[config.mk]
export PLATFORM = ihp-sg13g2
export DESIGN_NAME = trace_readout
export DESIGN_NICKNAME = d
export VERILOG_FILES = /design/src/rtl/trace_readout.sv
export SDC_FILE = /design/constraint.sdc
export NUM_CORES = 1
export LEC_CHECK = 0
export BUFFER_PORTS_ARGS = -buffer_cell sg13g2_buf_2
export CAP_MARGIN = 10
export CELL_PAD_IN_SITES_DETAIL_PLACEMENT = 0
export CELL_PAD_IN_SITES_GLOBAL_PLACEMENT = 1
export CORE_MARGIN = 20
export CORE_UTILIZATION = 49
export DETAILED_ROUTE_END_ITERATION = 8
export PLACE_DENSITY = 0.93
export SLEW_MARGIN = 20
export SYNTH_ARGS = -nofsm -noshare
export SYNTH_HDL_FRONTEND = slang
export SYNTH_SLANG_ARGS = --single-unit
[constraint.sdc]
create_clock -name clk -period 3.6 [get_ports clk]
set_input_delay 0.36 -clock clk [delete_from_list [all_inputs] [get_ports clk]]
set_output_delay 0.36 -clock clk [all_outputs]
set_load 0.01 [all_outputs]
[src/rtl/trace_readout.sv]
// trace_readout: streams a captured event from four 8-bit sample RAMs, oldest pre-trigger sample first,
// enabled channels 1..4 in order. Define TRACE_READOUT_CHECKSUM_EN to append a per-channel XOR byte.
module trace_readout #(
    parameter int ram_width = 10
) (
    input  logic                 clk,
    input  logic                 rstn,
    input  logic                 start,
    input  logic [3:0]           chanmask,
    input  logic [ram_width-1:0] nsmp,
    input  logic [ram_width-1:0] triggerpoint,
    input  logic [ram_width-1:0] wraddress_triggerpoint,
    input  logic                 data_ready,
    output logic                 rden,
    output logic [ram_width-1:0] rdaddress,
    input  logic [7:0]           ram_q1,
    input  logic [7:0]           ram_q2,
    input  logic [7:0]           ram_q3,
    input  logic [7:0]           ram_q4,
    output logic [7:0]           tx_data,
    output logic                 tx_valid,
    input  logic                 tx_ready,
    output logic                 busy,
    output logic                 done,
    output logic                 aborted,
    output logic [2:0]           dbg_state
);

    // Handshake: once tx_valid rises, tx_data and tx_valid stay stable until a cycle with
    // tx_valid & tx_ready; the byte is transferred on that clock edge.
    typedef enum logic [2:0] {
        IDLE    = 3'd0,
        WAITRDY = 3'd1,
        ADDR    = 3'd2,
        CAPT    = 3'd3,
        SEND    = 3'd4,
`ifdef TRACE_READOUT_CHECKSUM_EN
        CSUM    = 3'd5,
`endif
        NEXTCH  = 3'd6,
        FIN     = 3'd7
    } state_t;

    state_t               state;
    logic [3:0]           mask_q;
    logic [ram_width-1:0] nsmp_q;
    logic [ram_width-1:0] tp_q;
    logic [ram_width-1:0] base_q;
    logic [ram_width-1:0] k;
    logic [1:0]           cur;
    logic                 abort_q;
`ifdef TRACE_READOUT_CHECKSUM_EN
    logic [7:0]           xor_q;
`endif

    logic [ram_width-1:0] base_calc;
    logic [ram_width-1:0] k_next;
    logic [3:0]           mask_rest;
    logic [7:0]           ram_sel;
    logic                 abort_now;
    logic                 last;

    assign base_calc = wraddress_triggerpoint - tp_q;
    assign k_next    = k + ram_width'(1);
    assign mask_rest = mask_q & ~(4'b0001 << cur);
    assign abort_now = abort_q | ~data_ready;
    assign last      = (k_next == nsmp_q);
    assign dbg_state = state;

    always_comb begin
        ram_sel = ram_q1;
        case (cur)
            2'd0: ram_sel = ram_q1;
            2'd1: ram_sel = ram_q2;
            2'd2: ram_sel = ram_q3;
            2'd3: ram_sel = ram_q4;
            default: ram_sel = ram_q1;
        endcase
    end

    function automatic logic [1:0] lowest(input logic [3:0] m);
        if (m[0])      return 2'd0;
        else if (m[1]) return 2'd1;
        else if (m[2]) return 2'd2;
        else           return 2'd3;
    endfunction

    always_ff @(posedge clk or negedge rstn) begin
        if (!rstn) begin
            state     <= IDLE;
            mask_q    <= '0;
            nsmp_q    <= '0;
            tp_q      <= '0;
            base_q    <= '0;
            k         <= '0;
            cur       <= '0;
            abort_q   <= 1'b0;
            rden      <= 1'b0;
            rdaddress <= '0;
            tx_data   <= '0;
            tx_valid  <= 1'b0;
            busy      <= 1'b0;
            done      <= 1'b0;
            aborted   <= 1'b0;
`ifdef TRACE_READOUT_CHECKSUM_EN
            xor_q     <= '0;
`endif
        end else begin
            done    <= 1'b0;
            aborted <= 1'b0;
            case (state)
                IDLE: begin
                    if (start) begin
                        mask_q  <= chanmask;
                        nsmp_q  <= nsmp;
                        tp_q    <= triggerpoint;
                        abort_q <= 1'b0;
                        busy    <= 1'b1;
                        state   <= WAITRDY;
                    end
                end
                WAITRDY: begin
                    if (data_ready) begin
                        if (mask_q == 4'b0000 || nsmp_q == '0) begin
                            state <= FIN;
                        end else begin
                            base_q    <= base_calc;
                            k         <= '0;
                            cur       <= lowest(mask_q);
                            rden      <= 1'b1;
                            rdaddress <= base_calc;
`ifdef TRACE_READOUT_CHECKSUM_EN
                            xor_q     <= '0;
`endif
                            state     <= ADDR;
                        end
                    end
                end
                ADDR: begin
                    rden <= 1'b0;
                    if (!data_ready) begin
                        aborted <= 1'b1;
                        busy    <= 1'b0;
                        state   <= IDLE;
                    end else begin
                        state <= CAPT;
                    end
                end
                CAPT: begin
                    if (!data_ready) begin
                        aborted <= 1'b1;
                        busy    <= 1'b0;
                        state   <= IDLE;
                    end else begin
                        tx_data  <= ram_sel;
                        tx_valid <= 1'b1;
`ifdef TRACE_READOUT_CHECKSUM_EN
                        xor_q    <= xor_q ^ ram_sel;
`endif
                        state    <= SEND;
                    end
                end
                SEND: begin
                    if (!data_ready) abort_q <= 1'b1;
                    if (tx_ready) begin
                        tx_valid <= 1'b0;
                        k        <= k_next;
                        if (abort_now) begin
                            aborted <= 1'b1;
                            busy    <= 1'b0;
                            state   <= IDLE;
                        end else if (last) begin
`ifdef TRACE_READOUT_CHECKSUM_EN
                            tx_data  <= xor_q;
                            tx_valid <= 1'b1;
                            state    <= CSUM;
`else
                            state    <= NEXTCH;
`endif
                        end else begin
                            rden      <= 1'b1;
                            rdaddress <= base_q + k_next;
                            state     <= ADDR;
                        end
                    end
                end
`ifdef TRACE_READOUT_CHECKSUM_EN
                CSUM: begin
                    if (!data_ready) abort_q <= 1'b1;
                    if (tx_ready) begin
                        tx_valid <= 1'b0;
                        if (abort_now) begin
                            aborted <= 1'b1;
                            busy    <= 1'b0;
                            state   <= IDLE;
                        end else begin
                            state <= NEXTCH;
                        end
                    end
                end
`endif
                NEXTCH: begin
                    k <= '0;
                    if (!data_ready) begin
                        aborted <= 1'b1;
                        busy    <= 1'b0;
                        state   <= IDLE;
                    end else if (mask_rest != 4'b0000) begin
                        mask_q    <= mask_rest;
                        cur       <= lowest(mask_rest);
                        rden      <= 1'b1;
                        rdaddress <= base_q;
`ifdef TRACE_READOUT_CHECKSUM_EN
                        xor_q     <= '0;
`endif
                        state     <= ADDR;
                    end else begin
                        mask_q <= mask_rest;
                        state  <= FIN;
                    end
                end
                FIN: begin
                    done  <= 1'b1;
                    busy  <= 1'b0;
                    state <= IDLE;
                end
                default: state <= IDLE;
            endcase
        end
    end

endmodule
==> results of run 1 <==
[sequential cells by signal, summed over array words and instances, names as in the netlist, 2 cells and up]
register / cells
mask_q: 4
tp_q: 10
dbg_state: 3
cur: 2
base_q: 10
nsmp_q: 10
k: 10
tx_data: 8
rdaddress: 10
[cell families (layout without fill, tap and decap cells)]
logic type	Yosys count	in the layout	synth area share [%]
DFF	73	73	39.17
xor gates and xnor gates	39	39	6.200
muxes	54	54	12.52
AOI/OAI and AO/OA	131	131	14.29
buffers and inverters	74	188	8.029
and+or+nand+nor	202	202	19.79
[final cells by class]
cell class / count / area share [%]
Multi-Input combinational cell: 426 / 47.46
Clock inverter: 7 / 0.3751
Timing Repair Buffer: 139 / 11.64
Clock buffer: 17 / 3.858
Sequential cell: 73 / 35.20
Inverter: 25 / 1.465
[routing by layer]
layer	part of all wire (%)	track usage, %	vias up
Metal5	0	0	-
Metal4	2.9	0.04398	0
Metal3	40	11.64	117
Metal2	57	21.97	2008
Metal1	-	-	2285
[through the flow]
stage / instance area, sq um / std cells
after global placement: 9729 / 663
final: 10160 / 687
after detailed placement: 9729 / 663
after global routing: 10160 / 687
after CTS: 10160 / 687
after floorplan: 9130 / 573
[worst max-delay path by stage]
stage | from | endpoint | slack [ps]
2_1_floorplan | base_q[1] | rdaddress[8] | 1640
3_3_place_gp | k[1] | rdaddress[7] | 1170
3_5_place_dp | k[1] | rdaddress[7] | 1010
4_1_cts | k[1] | rdaddress[7] | 990
5_1_grt | k[1] | rdaddress[7] | 760
6_report | k[1] | rdaddress[7] | 940
[cells in the final DEF, fill, tap and decap left out]
cell type | netlist | layout
sg13g2_buf_2 | 3 | 96
sg13g2_buf_8 | 6 | 16
sg13g2_a221oi_1 | 13 | 13
sg13g2_nor3_1 | 12 | 12
sg13g2_mux4_1 | 8 | 8
sg13g2_nor2_1 | 49 | 49
sg13g2_o21ai_1 | 64 | 64
sg13g2_nand2_2 | 3 | 3
sg13g2_nor4_1 | 9 | 9
sg13g2_nand2_1 | 36 | 36
sg13g2_a22oi_1 | 7 | 7
sg13g2_nor4_2 | 1 | 1
sg13g2_mux2_1 | 44 | 44
sg13g2_inv_1 | 24 | 31
sg13g2_or4_1 | 2 | 2
sg13g2_xor2_1 | 13 | 13
sg13g2_and4_1 | 3 | 3
sg13g2_nand2b_1 | 16 | 16
sg13g2_nor2b_1 | 13 | 13
sg13g2_inv_8 | 1 | 1
sg13g2_dfrbpq_1 | 73 | 73
sg13g2_mux2_2 | 2 | 2
sg13g2_buf_1 | 27 | 43
sg13g2_and2_1 | 13 | 13
sg13g2_or2_1 | 8 | 8
sg13g2_a21o_1 | 9 | 9
sg13g2_and3_1 | 8 | 8
sg13g2_nor2_2 | 1 | 1
sg13g2_a21oi_1 | 38 | 38
sg13g2_nand3b_1 | 3 | 3
sg13g2_or3_1 | 2 | 2
sg13g2_buf_4 | 11 | 1
sg13g2_and4_2 | 1 | 1
sg13g2_nand4_1 | 6 | 6
sg13g2_xnor2_1 | 26 | 26
sg13g2_nand3_1 | 16 | 16
[worst max-delay path: cells and delay by family, from the launching register on]
family / cells / cell delay, ps
buf+inv: 2 / 510
mux: 1 / 130
compound gates: 2 / 120
simple gates: 8 / 1520
flops: 1 / 260
[power breakdown]
part           internal [mW]  total, mW  switching (mW)
Clock                  0.340      0.569           0.229
Sequential              1.58       1.79           0.213
Combinational          0.699       1.43           0.731
Total                   2.62       3.79            1.17
==> report_table.html, run 1 <==
<table>
<tr><th>Metric</th><th>Value</th></tr>
<tr><th colspan="2">Run status</th></tr>
<tr><td>Outcome</td><td>complete, but fails checks</td></tr>
<tr><td>Violations in the final reports</td><td>max-fanout violations</td></tr>
<tr><th colspan="2">Routing</th></tr>
<tr><td>Metal3 WL</td><td>approximately 7400 um</td></tr>
<tr><td>Remaining design rule violation count</td><td>0</td></tr>
<tr><td>Routed WL</td><td>18580 um</td></tr>
<tr><td>Metal4 WL post-DR</td><td>546 um</td></tr>
<tr><td>Antenna Violating Nets Remaining</td><td>0</td></tr>
<tr><td>Starting DRC count in detailed routing</td><td>~260</td></tr>
<tr><td>Overall via count from detail_route</td><td>4410</td></tr>
<tr><td>Count of TritonRoute iterations in the first routing pass</td><td>4</td></tr>
<tr><td>Routed length per instance</td><td>around 27 um</td></tr>
<tr><td>DRT Metal2 WL</td><td>around 11000 um</td></tr>
<tr><td>Ratio of routed vias to standard cells</td><td>between 6 and 7</td></tr>
<tr><th colspan="2">Min path</th></tr>
<tr><td>Hold crit path type</td><td>in -&gt; reg</td></tr>
<tr><td>Cell depth of the worst min-delay path</td><td>3</td></tr>
<tr><td>WHS Endpoint</td><td>tp_q[4]</td></tr>
<tr><td>Startpoint of the most critical hold path</td><td>triggerpoint[4]</td></tr>
<tr><th colspan="2">Flow run</th></tr>
<tr><td>Max-cap violations</td><td>0</td></tr>
<tr><th colspan="2">Critical path</th></tr>
<tr><td>Count of cells along the worst register-to-register path</td><td>13</td></tr>
<tr><td>Maximum fanout along the worst path</td><td>8</td></tr>
<tr><td>Startpoint of the most critical register-to-register path</td><td>k[1]</td></tr>
<tr><td>Worst endpoint required time</td><td>3820 ps</td></tr>
<tr><td>Cell with the largest stage delay on the worst path</td><td>sg13g2_nor4_1</td></tr>
<tr><td>Crit path largest cell delay</td><td>410 ps</td></tr>
<tr><td>Endpoint of the worst-slack reg-to-reg timing path</td><td>rdaddress[7]</td></tr>
<tr><td>Arrival time reported for the critical path endpoint</td><td>around 2900 ps</td></tr>
<tr><td>Cells along the critical path</td><td>and3_1 -&gt; and4_1 -&gt; and3_1 -&gt; buf_1 -&gt; or2_1 -&gt; a21oi_1 -&gt; a21oi_1 -&gt; nor2_1 -&gt; nor4_1 -&gt; buf_1 -&gt; nand3b_1 -&gt; mux2_1 -&gt; nand2_1</td></tr>
<tr><td>Kind of critical path</td><td>reg -&gt; reg</td></tr>
<tr><td>Worst Setup Start Kind</td><td>flip-flop</td></tr>
<tr><td>Worst setup slack for register-to-register paths</td><td>between 900 and 1000 ps</td></tr>
<tr><td>Kind of end point of the critical path</td><td>flip-flop</td></tr>
<tr><th colspan="2">STA</th></tr>
<tr><td>Final setup fails</td><td>0</td></tr>
<tr><td>Final critical-path setup slack</td><td>about 940 ps</td></tr>
<tr><td>Number of max-fanout violations in the final report</td><td>1</td></tr>
<tr><td>Max Clock Freq</td><td>376.5 MHz</td></tr>
<tr><td>Worst-case hold slack</td><td>around 190 ps</td></tr>
<tr><td>Final clock period utilization by the worst path</td><td>approximately three quarters</td></tr>
<tr><td>Final critical delay including setup and external delays</td><td>around 2700 ps</td></tr>
<tr><td>Setup Total Neg Slack</td><td>0 ps</td></tr>
<tr><td>Number of hold violations in the final report</td><td>0</td></tr>
<tr><td>Unrepaired setup endpoints after global routing</td><td>no</td></tr>
<tr><td>Actual slew at the worst max-slew pin</td><td>between 500 and 600 ps</td></tr>
<tr><td>Worst clock skew</td><td>roughly 3.5 ps</td></tr>
<tr><td>Max-Slew Margin vs Limit</td><td>around four fifths</td></tr>
<tr><td>Max Slew Vio Count</td><td>0</td></tr>
<tr><th colspan="2">Cells and area</th></tr>
<tr><td>Layout cell share with drive strength beyond 1</td><td>~18%</td></tr>
<tr><td>Footprint of the flip-flops and latches</td><td>0.003576 sq mm</td></tr>
<tr><td>Filler cell count in the final layout</td><td>~1k</td></tr>
<tr><td>Synthesis-to-finish area growth</td><td>11.27%</td></tr>
<tr><td>Fin nets</td><td>approximately 750</td></tr>
<tr><td>Area of combinational cells with multiple inputs</td><td>between 0.004 and 0.005 sq mm</td></tr>
<tr><td>Total inserted antenna cells</td><td>0</td></tr>
<tr><td>Utilization after layout</td><td>a little under three fifths</td></tr>
<tr><th colspan="2">Floorplanning</th></tr>
<tr><td>Number of placed I/O pins</td><td>between 90 and 100</td></tr>
<tr><td>Num tapcells</td><td>0</td></tr>
<tr><td>Core footprint</td><td>roughly 0.018 sq mm</td></tr>
<tr><td>Effective utilization at floorplan</td><td>between 50% and 60%</td></tr>
<tr><td>Die area</td><td>about 0.031 sq mm</td></tr>
<tr><td>Die Span Y</td><td>about 180 um</td></tr>
<tr><td>Horizontal extent of the die</td><td>~180 um</td></tr>
<tr><td>Number of placement rows</td><td>35</td></tr>
<tr><th colspan="2">Yosys</th></tr>
<tr><td>Share of the yosys chip area belonging to registers</td><td>about two fifths</td></tr>
<tr><td>Cell area after technology mapping</td><td>0.009130 sq mm</td></tr>
<tr><td>Number of nets produced by synthesis</td><td>roughly 640</td></tr>
<tr><td>Unique cell type count in the Yosys netlist</td><td>38</td></tr>
<tr><td>Most frequently used flop master after synthesis</td><td>sg13g2_dfrbpq_1</td></tr>
<tr><td>Post-synthesis cell type with the largest combined area</td><td>sg13g2_dfrbpq_1</td></tr>
<tr><td>Syn Area/Cell</td><td>around 16 sq um</td></tr>
<tr><td>Top cell type's share of synthesized area</td><td>between 30 and 40%</td></tr>
<tr><td>Gate Count Post-Synth</td><td>573</td></tr>
<tr><td>Cell with the most instances after synthesis</td><td>sg13g2_dfrbpq_1</td></tr>
<tr><td>Top cells by instance count after synthesis</td><td>sg13g2_dfrbpq_1, sg13g2_o21ai_1, sg13g2_nor2_1, sg13g2_mux2_1, sg13g2_a21oi_1</td></tr>
<tr><td>Leading post-synthesis cells by cell area</td><td>sg13g2_dfrbpq_1, sg13g2_mux2_1, sg13g2_o21ai_1</td></tr>
<tr><td>Number of warnings issued by yosys</td><td>1</td></tr>
<tr><td>Post-synthesis register bit count</td><td>between 70 and 80</td></tr>
<tr><th colspan="2">GRT</th></tr>
<tr><td>Via count of the first global-routing pass</td><td>around 4.4k</td></tr>
<tr><td>Remaining global-route overflow</td><td>0</td></tr>
<tr><td>Antenna violations before repair</td><td>0</td></tr>
<tr><td>Total routing usage reported by global routing</td><td>slightly above 8%</td></tr>
<tr><td>Maximum number of pins on one net before global-route repair</td><td>17</td></tr>
<tr><td>First-pass GRT wire length</td><td>between 20000 and 30000 um</td></tr>
<tr><th colspan="2">CTS</th></tr>
<tr><td>Bufs on Longest Clock Path</td><td>2</td></tr>
<tr><td>CTS tree</td><td>built</td></tr>
<tr><td>Clock latency of the later-clocked register in the worst-skew pair</td><td>330 ps</td></tr>
<tr><td>Clock root cell</td><td>sg13g2_buf_4</td></tr>
<tr><td>Max H-tree Level</td><td>4</td></tr>
<tr><td>Post-cts resize count</td><td>0</td></tr>
<tr><td>TritonCTS Buffers</td><td>17</td></tr>
<tr><td>Number of hold buffers added after cts</td><td>0</td></tr>
<tr><td>Post-CTS repair timing setup buffer count</td><td>0</td></tr>
<tr><td>Clock Sinks</td><td>73</td></tr>
<tr><td>Clock input transition at the sequential cells of the worst setup and hold paths</td><td>~30 ps</td></tr>
<tr><th colspan="2">Power</th></tr>
<tr><td>Power per Cell Area</td><td>373.3 mW/mm^2</td></tr>
<tr><td>Standby leakage power</td><td>545.9 nW</td></tr>
<tr><td>IR Drop Worst-Case VDD</td><td>approximately 4.2 mV</td></tr>
<tr><td>Pwr Total</td><td>roughly 3.8 mW</td></tr>
<tr><th colspan="2">Placement</th></tr>
<tr><td>Pre-CTS worst setup slack</td><td>1005 ps</td></tr>
<tr><td>Post-DP HPWL</td><td>around 15000 um</td></tr>
<tr><td>Gpl congestion</td><td>0.4991</td></tr>
<tr><td>Number of port buffers</td><td>96</td></tr>
</table>
Power figures use the tool's default switching activity.
==> inputs of run 2 (changes only) <==
Settings changed: CORE_UTILIZATION 49 to 41, PLACE_DENSITY 0.93 to 0.83.
Clock period 3.6 ns to 2.4 ns, I/O delays scaled along.
==> run 2 against run 1 <==
Against the previous run:
- the run still ends with max-fanout violations unresolved
- worst hold slack worse by 84 ps
- global-route usage down 0.61 points
- cell area up 3.9%
- sequential power up 51%
- clock-buffer cell count unchanged
- critical path type unchanged
- core utilization down 6.9 points
- final cell count up 0.73%
- clock skew up 2.0 ps
- largest power group unchanged
- die area up 15%
- maximum frequency up 22%
- worst setup slack worse by 720 ps
- combinational power up 51%
==> report_table.html, run 2 (synthesis results as in run 1) <==
<table>
<tr><th>Metric</th><th>Value</th></tr>
<tr><th colspan="2">Run status</th></tr>
<tr><td>Outcome</td><td>complete, but fails checks</td></tr>
<tr><td>Violations in the final reports</td><td>max-fanout violations</td></tr>
<tr><th colspan="2">Power</th></tr>
<tr><td>Portion of total power attributed to the clock network</td><td>22.7% (+7.7 points)</td></tr>
<tr><td>Standby leakage power</td><td>742.9 nW (+36%)</td></tr>
<tr><td>Cell Int Power</td><td>4.434 mW (+69%)</td></tr>
<tr><td>IR Drop Worst-Case VDD</td><td>6.757 mV (+59%)</td></tr>
<tr><td>Net switching power</td><td>1.849 mW (+58%)</td></tr>
<tr><td>Power per Cell Area</td><td>595.2 mW/mm^2 (+59%)</td></tr>
<tr><td>Net switching share of the total power</td><td>29.43% (-1.5 points)</td></tr>
<tr><td>Combinational group share of total power</td><td>34.4% (-3.3 points)</td></tr>
<tr><td>Sequential share of power</td><td>42.9% (-4.3 points)</td></tr>
<tr><th colspan="2">CTS</th></tr>
<tr><td>Clock input transition at the sequential cells of the worst setup and hold paths</td><td>30 ps (about the same)</td></tr>
<tr><td>Clock Sinks</td><td>73 (unchanged)</td></tr>
<tr><td>Clock latency of the later-clocked register in the worst-skew pair</td><td>290 ps (-40 ps)</td></tr>
<tr><td>Bufs on Longest Clock Path</td><td>2 (unchanged)</td></tr>
<tr><td>Clock root cell</td><td>sg13g2_buf_8</td></tr>
<tr><td>CTS tree</td><td>built</td></tr>
<tr><td>Number of hold buffers added after cts</td><td>0 (unchanged)</td></tr>
<tr><td>TritonCTS Buffers</td><td>17 (unchanged)</td></tr>
<tr><td>Max H-tree Level</td><td>4 (unchanged)</td></tr>
<tr><td>Post-cts resize count</td><td>0 (unchanged)</td></tr>
<tr><td>Post-CTS repair timing setup buffer count</td><td>0 (unchanged)</td></tr>
<tr><th colspan="2">Critical path</th></tr>
<tr><td>Worst Setup Start Kind</td><td>flip-flop</td></tr>
<tr><td>Arrival time reported for the critical path endpoint</td><td>2340 ps (-530 ps)</td></tr>
<tr><td>Cell with the largest stage delay on the worst path</td><td>sg13g2_a221oi_1</td></tr>
<tr><td>Maximum fanout along the worst path</td><td>7 (-1)</td></tr>
<tr><td>Kind of end point of the critical path</td><td>flip-flop</td></tr>
<tr><td>Worst endpoint required time</td><td>2560 ps (-1260 ps)</td></tr>
<tr><td>Critical Path Most Common Cell</td><td>sg13g2_a221oi_1</td></tr>
<tr><td>Kind of critical path</td><td>reg -&gt; reg</td></tr>
<tr><td>Crit path largest cell delay</td><td>280 ps (-130 ps)</td></tr>
<tr><td>Count of cells along the worst register-to-register path</td><td>11 (-2)</td></tr>
<tr><td>Cells along the critical path</td><td>nand2_2 -&gt; a221oi_1 -&gt; a221oi_1 -&gt; a221oi_1 -&gt; or2_1 -&gt; a221oi_1 -&gt; nor4_2 -&gt; nand2_2 -&gt; mux2_1 -&gt; a221oi_1 -&gt; a22oi_1</td></tr>
<tr><th colspan="2">STA</th></tr>
<tr><td>Number of hold violations in the final report</td><td>0 (unchanged)</td></tr>
<tr><td>Final critical delay including setup and external delays</td><td>2181 ps (-475.3 ps)</td></tr>
<tr><td>Final setup fails</td><td>0 (unchanged)</td></tr>
<tr><td>Setup Total Neg Slack</td><td>0 ps (unchanged)</td></tr>
<tr><td>Max-Slew Margin vs Limit</td><td>82.51% (+3.0 points)</td></tr>
<tr><td>Worst clock skew</td><td>5.564 ps (+2.023 ps)</td></tr>
<tr><td>Worst-case hold slack</td><td>105.3 ps (-84.21 ps)</td></tr>
<tr><td>Actual slew at the worst max-slew pin</td><td>438.6 ps (-75.48 ps)</td></tr>
<tr><td>Max Clock Freq</td><td>458.5 MHz (+22%)</td></tr>
<tr><td>Final clock period utilization by the worst path</td><td>90.87% (+17 points)</td></tr>
<tr><td>Number of max-fanout violations in the final report</td><td>1 (unchanged)</td></tr>
<tr><td>Unrepaired setup endpoints after global routing</td><td>no</td></tr>
<tr><td>Max Slew Vio Count</td><td>0 (unchanged)</td></tr>
<tr><th colspan="2">Routing</th></tr>
<tr><td>Metal4 WL post-DR</td><td>640 um (+17%)</td></tr>
<tr><td>Starting DRC count in detailed routing</td><td>283 (+10%)</td></tr>
<tr><td>Routed length per instance</td><td>28.25 um (+4.5%)</td></tr>
<tr><td>Routed WL</td><td>19550 um (+5.2%)</td></tr>
<tr><td>DRT Metal2 WL</td><td>10240 um (-3.7%)</td></tr>
<tr><td>Remaining design rule violation count</td><td>0 (unchanged)</td></tr>
<tr><td>Ratio of routed vias to standard cells</td><td>6.471 (+0.81%)</td></tr>
<tr><td>Count of TritonRoute iterations in the first routing pass</td><td>4 (unchanged)</td></tr>
<tr><td>Overall via count from detail_route</td><td>4478 (+1.5%)</td></tr>
<tr><td>Metal3 WL</td><td>8671 um (+17%)</td></tr>
<tr><td>Antenna Violating Nets Remaining</td><td>0 (unchanged)</td></tr>
<tr><th colspan="2">Min path</th></tr>
<tr><td>Cell depth of the worst min-delay path</td><td>3 (unchanged)</td></tr>
<tr><td>Hold crit path type</td><td>in -&gt; reg</td></tr>
<tr><th colspan="2">GRT</th></tr>
<tr><td>First-pass GRT wire length</td><td>31130 um (+7.1%)</td></tr>
<tr><td>Maximum number of pins on one net before global-route repair</td><td>17 (unchanged)</td></tr>
<tr><td>Via count of the first global-routing pass</td><td>4586 (+3.6%)</td></tr>
<tr><td>Remaining global-route overflow</td><td>0 (unchanged)</td></tr>
<tr><td>Antenna violations before repair</td><td>0 (unchanged)</td></tr>
<tr><td>Total routing usage reported by global routing</td><td>7.486% (-0.61 points)</td></tr>
<tr><th colspan="2">Floorplanning</th></tr>
<tr><td>Horizontal extent of the die</td><td>189.2 um (+7.2%)</td></tr>
<tr><td>Number of placement rows</td><td>38 (+8.6%)</td></tr>
<tr><td>Core footprint</td><td>0.02137 sq mm (+19%)</td></tr>
<tr><td>Num tapcells</td><td>0 (unchanged)</td></tr>
<tr><td>Die area</td><td>0.03581 sq mm (+15%)</td></tr>
<tr><td>Effective utilization at floorplan</td><td>42.72% (-7.9 points)</td></tr>
<tr><td>Die Span Y</td><td>189.2 um (+7.2%)</td></tr>
<tr><td>Number of placed I/O pins</td><td>97 (unchanged)</td></tr>
<tr><th colspan="2">Cells and area</th></tr>
<tr><td>Layout cell share with drive strength beyond 1</td><td>18.06% (+0.31 points)</td></tr>
<tr><td>Fin nets</td><td>758 (+0.66%)</td></tr>
<tr><td>Most frequent standard cell in the layout excluding fill and tap cells</td><td>sg13g2_buf_2</td></tr>
<tr><td>Filler cell count in the final layout</td><td>1224 (+21%)</td></tr>
<tr><td>Synthesis-to-finish area growth</td><td>15.64%</td></tr>
<tr><td>Total inserted antenna cells</td><td>0 (unchanged)</td></tr>
<tr><td>Most frequent cells in the layout</td><td>sg13g2_buf_2, sg13g2_dfrbpq_1, sg13g2_o21ai_1, sg13g2_nor2_1, sg13g2_buf_1</td></tr>
<tr><th colspan="2">Placement</th></tr>
<tr><td>Post-DP HPWL</td><td>15740 um (+5.7%)</td></tr>
<tr><td>Gpl congestion</td><td>0.5978 (+20%)</td></tr>
<tr><td>Number of port buffers</td><td>96 (unchanged)</td></tr>
<tr><th colspan="2">Flow run</th></tr>
<tr><td>Max-cap violations</td><td>0 (unchanged)</td></tr>
</table>
==> run 2: final cells by class <==
class,instances,area [sq um],share of cell area (%)
Sequential cell,73,3576,33.87
Clock buffer,17,749.3,7.097
Multi-Input combinational cell,426,4821,45.66
Clock inverter,7,38.10,0.3609
Timing Repair Buffer,144,1225,11.60
Inverter,25,148.8,1.409
==> run 2: power groups by stage <==
stage | Combinational [mW] | Clock [mW] | Sequential [mW]
3_3_place_gp | 2.11 | 0 | 2.70
4_1_cts | 2.16 | 1.45 | 2.71
3_5_place_dp | 2.16 | 0 | 2.71
6_report | 2.16 | 1.43 | 2.70
5_1_grt | 2.39 | 1.50 | 2.76
2_1_floorplan | 1.72 | 0 | 2.60
==> run 2: metal layers <==
layer   vias up  share of wire, %  GRT usage, %
Metal5        -                 0             0
Metal4        0               3.3        0.1983
Metal3      116                44         11.59
Metal2     2063                52         19.02
Metal1     2299                 -             -
==> run 2: worst paths after layout <==
kind                            from      endpoint  slack, ps
hold / removal               nsmp[1]     nsmp_q[1]        110
setup / recovery           base_q[1]  rdaddress[9]        220
max in group asynchronous       rstn     base_q[2]       1500
min in group asynchronous       rstn      tx_valid        180
hold reg to reg             tx_valid      tx_valid        300
setup reg to reg           base_q[1]  rdaddress[9]        220
==> run 2: per-stage QoR <==
step / area, sq um / setup slack, ps / cells / power (mW) / util, %
floorplan: 9130 / 442.3 / 573 / 4.325 / -
global placement: 9771 / 332.2 / 668 / 4.807 / 45.71
detailed placement: 9771 / 218.4 / 668 / 4.870 / 45.71
CTS: 10560 / 238.6 / 692 / 6.324 / 49.40
global route: 10560 / 67.47 / 692 / 6.657 / 49.40
finish: 10560 / 219.1 / 692 / 6.284 / 49.40
==> run 2: worst max-delay path: cells and delay by family (launching register included) <==
kind / cells / cell delay, ps
DFF: 1 / 260
and+or+nand+nor: 4 / 620
AOI/OAI and AO/OA: 6 / 1000
muxes: 1 / 160
==> inputs of run 3 (changes only) <==
Settings changed: CORE_ASPECT_RATIO from default to 1.25.
==> run 3 against run 2 <==
Against the previous run:
- the run still ends with max-fanout violations unresolved
- worst setup slack lost 67 ps
- sequential share of layout area is essentially flat
- clock power is essentially flat
- cell area is essentially flat
- wire length shrank 2.0%
- worst hold slack gained 1.6 ps
- sequential power is essentially flat
- combinational power is essentially flat
- non-clock buffer count grew 1
==> report_table.html, run 3 (synthesis results as in run 1) <==
<table>
<tr><th>Metric</th><th>Value</th></tr>
<tr><th colspan="2">Routing</th></tr>
<tr><td>Starting DRC count in detailed routing</td><td>289 (+2.1%)</td></tr>
<tr><td>Overall via count from detail_route</td><td>4531 (+1.2%)</td></tr>
<tr><td>Remaining design rule violation count</td><td>0 (unchanged)</td></tr>
<tr><td>Routed WL</td><td>19160 um (-2.0%)</td></tr>
<tr><td>Ratio of routed vias to standard cells</td><td>6.538 (+1.0%)</td></tr>
<tr><td>Count of TritonRoute iterations in the first routing pass</td><td>4 (unchanged)</td></tr>
<tr><td>Antenna Violating Nets Remaining</td><td>0 (unchanged)</td></tr>
<tr><td>Routed length per instance</td><td>27.65 um (-2.1%)</td></tr>
<tr><th colspan="2">Floorplanning</th></tr>
<tr><td>Effective utilization at floorplan</td><td>42.25% (-0.47 points)</td></tr>
<tr><td>Num tapcells</td><td>0 (unchanged)</td></tr>
<tr><td>Number of placed I/O pins</td><td>97 (unchanged)</td></tr>
<tr><td>Horizontal extent of the die</td><td>173.5 um (-8.3%)</td></tr>
<tr><td>Die Span Y</td><td>206.8 um (+9.3%)</td></tr>
<tr><td>Die area</td><td>0.03588 sq mm (+0.21%)</td></tr>
<tr><td>Core footprint</td><td>0.02161 sq mm (+1.1%)</td></tr>
<tr><td>Number of placement rows</td><td>43 (+13%)</td></tr>
<tr><th colspan="2">Cells and area</th></tr>
<tr><td>Filler cell count in the final layout</td><td>1256 (+2.6%)</td></tr>
<tr><td>Fin nets</td><td>759 (+0.13%)</td></tr>
<tr><td>Synthesis-to-finish area growth</td><td>15.74% (about the same)</td></tr>
<tr><td>Total inserted antenna cells</td><td>0 (unchanged)</td></tr>
<tr><td>Layout cell share with drive strength beyond 1</td><td>18.18% (+0.12 points)</td></tr>
<tr><td>Most frequent cells in the layout</td><td>sg13g2_buf_2, sg13g2_dfrbpq_1, sg13g2_o21ai_1, sg13g2_nor2_1, sg13g2_buf_1</td></tr>
<tr><td>Post-Layout Cell Count</td><td>693 (+0.14%)</td></tr>
<tr><td>Utilization after layout</td><td>48.90% (-0.50 points)</td></tr>
<tr><td>Most frequent standard cell in the layout excluding fill and tap cells</td><td>sg13g2_buf_2</td></tr>
<tr><th colspan="2">Min path</th></tr>
<tr><td>Hold crit path type</td><td>in -&gt; reg</td></tr>
<tr><th colspan="2">STA</th></tr>
<tr><td>Unrepaired setup endpoints after global routing</td><td>no</td></tr>
<tr><td>Number of max-fanout violations in the final report</td><td>1 (unchanged)</td></tr>
<tr><td>Max Clock Freq</td><td>445.0 MHz (-3.0%)</td></tr>
<tr><td>Number of hold violations in the final report</td><td>0 (unchanged)</td></tr>
<tr><td>Final critical delay including setup and external delays</td><td>2247 ps (+66.51 ps)</td></tr>
<tr><td>Worst clock skew</td><td>10.92 ps (+5.359 ps)</td></tr>
<tr><td>Max Slew Vio Count</td><td>0 (unchanged)</td></tr>
<tr><td>Final setup fails</td><td>0 (unchanged)</td></tr>
<tr><td>Max-Slew Margin vs Limit</td><td>82.31% (-0.20 points)</td></tr>
<tr><td>Setup Total Neg Slack</td><td>0 ps (unchanged)</td></tr>
<tr><td>Actual slew at the worst max-slew pin</td><td>443.5 ps (+4.910 ps)</td></tr>
<tr><td>Final clock period utilization by the worst path</td><td>93.64% (+2.8 points)</td></tr>
<tr><th colspan="2">Placement</th></tr>
<tr><td>Number of port buffers</td><td>96 (unchanged)</td></tr>
<tr><td>Cell count after placement</td><td>669 (+0.15%)</td></tr>
<tr><td>Gpl congestion</td><td>0.6308 (+5.5%)</td></tr>
<tr><td>Post-DP HPWL</td><td>15440 um (-1.9%)</td></tr>
<tr><th colspan="2">Critical path</th></tr>
<tr><td>Cells along the critical path</td><td>nand2_2 -&gt; a221oi_1 -&gt; a221oi_1 -&gt; a221oi_1 -&gt; or2_1 -&gt; a221oi_1 -&gt; nor4_2 -&gt; nand2_2 -&gt; mux2_1 -&gt; a221oi_1 -&gt; a22oi_1</td></tr>
<tr><td>Crit path largest cell delay</td><td>350 ps (+70 ps)</td></tr>
<tr><td>Arrival time reported for the critical path endpoint</td><td>2420 ps (+80 ps)</td></tr>
<tr><td>Maximum fanout along the worst path</td><td>7 (unchanged)</td></tr>
<tr><td>Critical Path Most Common Cell</td><td>sg13g2_a221oi_1</td></tr>
<tr><td>Kind of critical path</td><td>reg -&gt; reg</td></tr>
<tr><td>Kind of end point of the critical path</td><td>flip-flop</td></tr>
<tr><td>Worst Setup Start Kind</td><td>flip-flop</td></tr>
<tr><td>Worst endpoint required time</td><td>2570 ps (about the same)</td></tr>
<tr><td>Cell with the largest stage delay on the worst path</td><td>sg13g2_a221oi_1</td></tr>
<tr><th colspan="2">CTS</th></tr>
<tr><td>Clock latency of the later-clocked register in the worst-skew pair</td><td>300 ps (about the same)</td></tr>
<tr><td>Number of hold buffers added after cts</td><td>0 (unchanged)</td></tr>
<tr><td>Clock Sinks</td><td>73 (unchanged)</td></tr>
<tr><td>Bufs on Longest Clock Path</td><td>2 (unchanged)</td></tr>
<tr><td>Clock input transition at the sequential cells of the worst setup and hold paths</td><td>30 ps (about the same)</td></tr>
<tr><td>Post-CTS repair timing setup buffer count</td><td>0 (unchanged)</td></tr>
<tr><td>Clock root cell</td><td>sg13g2_buf_8</td></tr>
<tr><td>Post-cts resize count</td><td>0 (unchanged)</td></tr>
<tr><td>TritonCTS Buffers</td><td>17 (unchanged)</td></tr>
<tr><td>CTS tree</td><td>built</td></tr>
<tr><td>Max H-tree Level</td><td>4 (unchanged)</td></tr>
<tr><th colspan="2">Power</th></tr>
<tr><td>Pwr Total</td><td>6.307 mW (+0.36%)</td></tr>
<tr><td>IR Drop Worst-Case VDD</td><td>8.308 mV (+23%)</td></tr>
<tr><td>Standby leakage power</td><td>757.7 nW (+2.0%)</td></tr>
<tr><td>Power per Cell Area</td><td>596.8 mW/mm^2 (+0.28%)</td></tr>
<tr><th colspan="2">GRT</th></tr>
<tr><td>First-pass GRT wire length</td><td>29690 um (-4.6%)</td></tr>
<tr><td>Total routing usage reported by global routing</td><td>7.335% (-0.15 points)</td></tr>
<tr><td>Antenna violations before repair</td><td>0 (unchanged)</td></tr>
<tr><td>Maximum number of pins on one net before global-route repair</td><td>17 (unchanged)</td></tr>
<tr><td>Remaining global-route overflow</td><td>0 (unchanged)</td></tr>
<tr><td>Via count of the first global-routing pass</td><td>4444 (-3.1%)</td></tr>
<tr><th colspan="2">Run status</th></tr>
<tr><td>Violations in the final reports</td><td>max-fanout violations</td></tr>
<tr><td>Outcome</td><td>complete, but fails checks</td></tr>
<tr><th colspan="2">Flow run</th></tr>
<tr><td>Max-cap violations</td><td>0 (unchanged)</td></tr>
</table>
## run 3: changes by cell type in the layout (fill, tap and decap cells not counted)
cell	delta
sg13g2_buf_2	+1
## run 3: where the power goes
part | internal, mW | switching, mW
sequential | 2.37 | 0.326
clock | 1.00 | 0.425
combinational | 1.06 | 1.12
total | 4.44 | 1.87
## run 3: routing by layer
| metal | track usage, % | routed length [um] |
|---|---|---|
| Metal2 | 19.75 | 10180 |
| Metal3 | 10.43 | 8005 |
| Metal4 | 0.4628 | 976 |
| Metal5 | 0 | 0 |
## run 3: path summary, 6_finish.rpt
kind	startpoint	end	slack [ps]	cells past startpoint
max	base_q[1]	rdaddress[9]	150	11
min	triggerpoint[4]	tp_q[4]	110	3
max reg2reg	base_q[1]	rdaddress[9]	150	11
min reg2reg	busy	busy	310	2
max in group asynchronous	rstn	tp_q[0]	1600	4
min in group asynchronous	rstn	tx_data[0]	170	1
## run 3: stage by stage
step	hold slack, ps	cell area, sq um	setup slack [ps]
final	106.9	10570	152.6
after global routing	52.75	10570	82.15
after CTS	85.12	10570	203.5
after floorplan	283.4	9130	442.3
after global placement	293.3	9780	296.9
after detailed placement	292.6	9780	203.3
## run 3: worst max-delay path: cells and delay by family (launching register included)
family | cells | cell delay, ps
multiplexers | 1 | 150
AND/OR/NAND/NOR | 4 | 620
flip-flops | 1 | 260
AO/OA/AOI/OAI | 6 | 1090
## run 3: area by class of cell
type | instances | area (sq um) | area share (%)
multi-input combinational | 426 | 4821 | 45.62
sequential | 73 | 3576 | 33.84
timing repair buffer | 145 | 1234 | 11.68
clock buffer | 17 | 749.3 | 7.091
inverter | 25 | 148.8 | 1.408
clock inverter | 7 | 38.10 | 0.3606
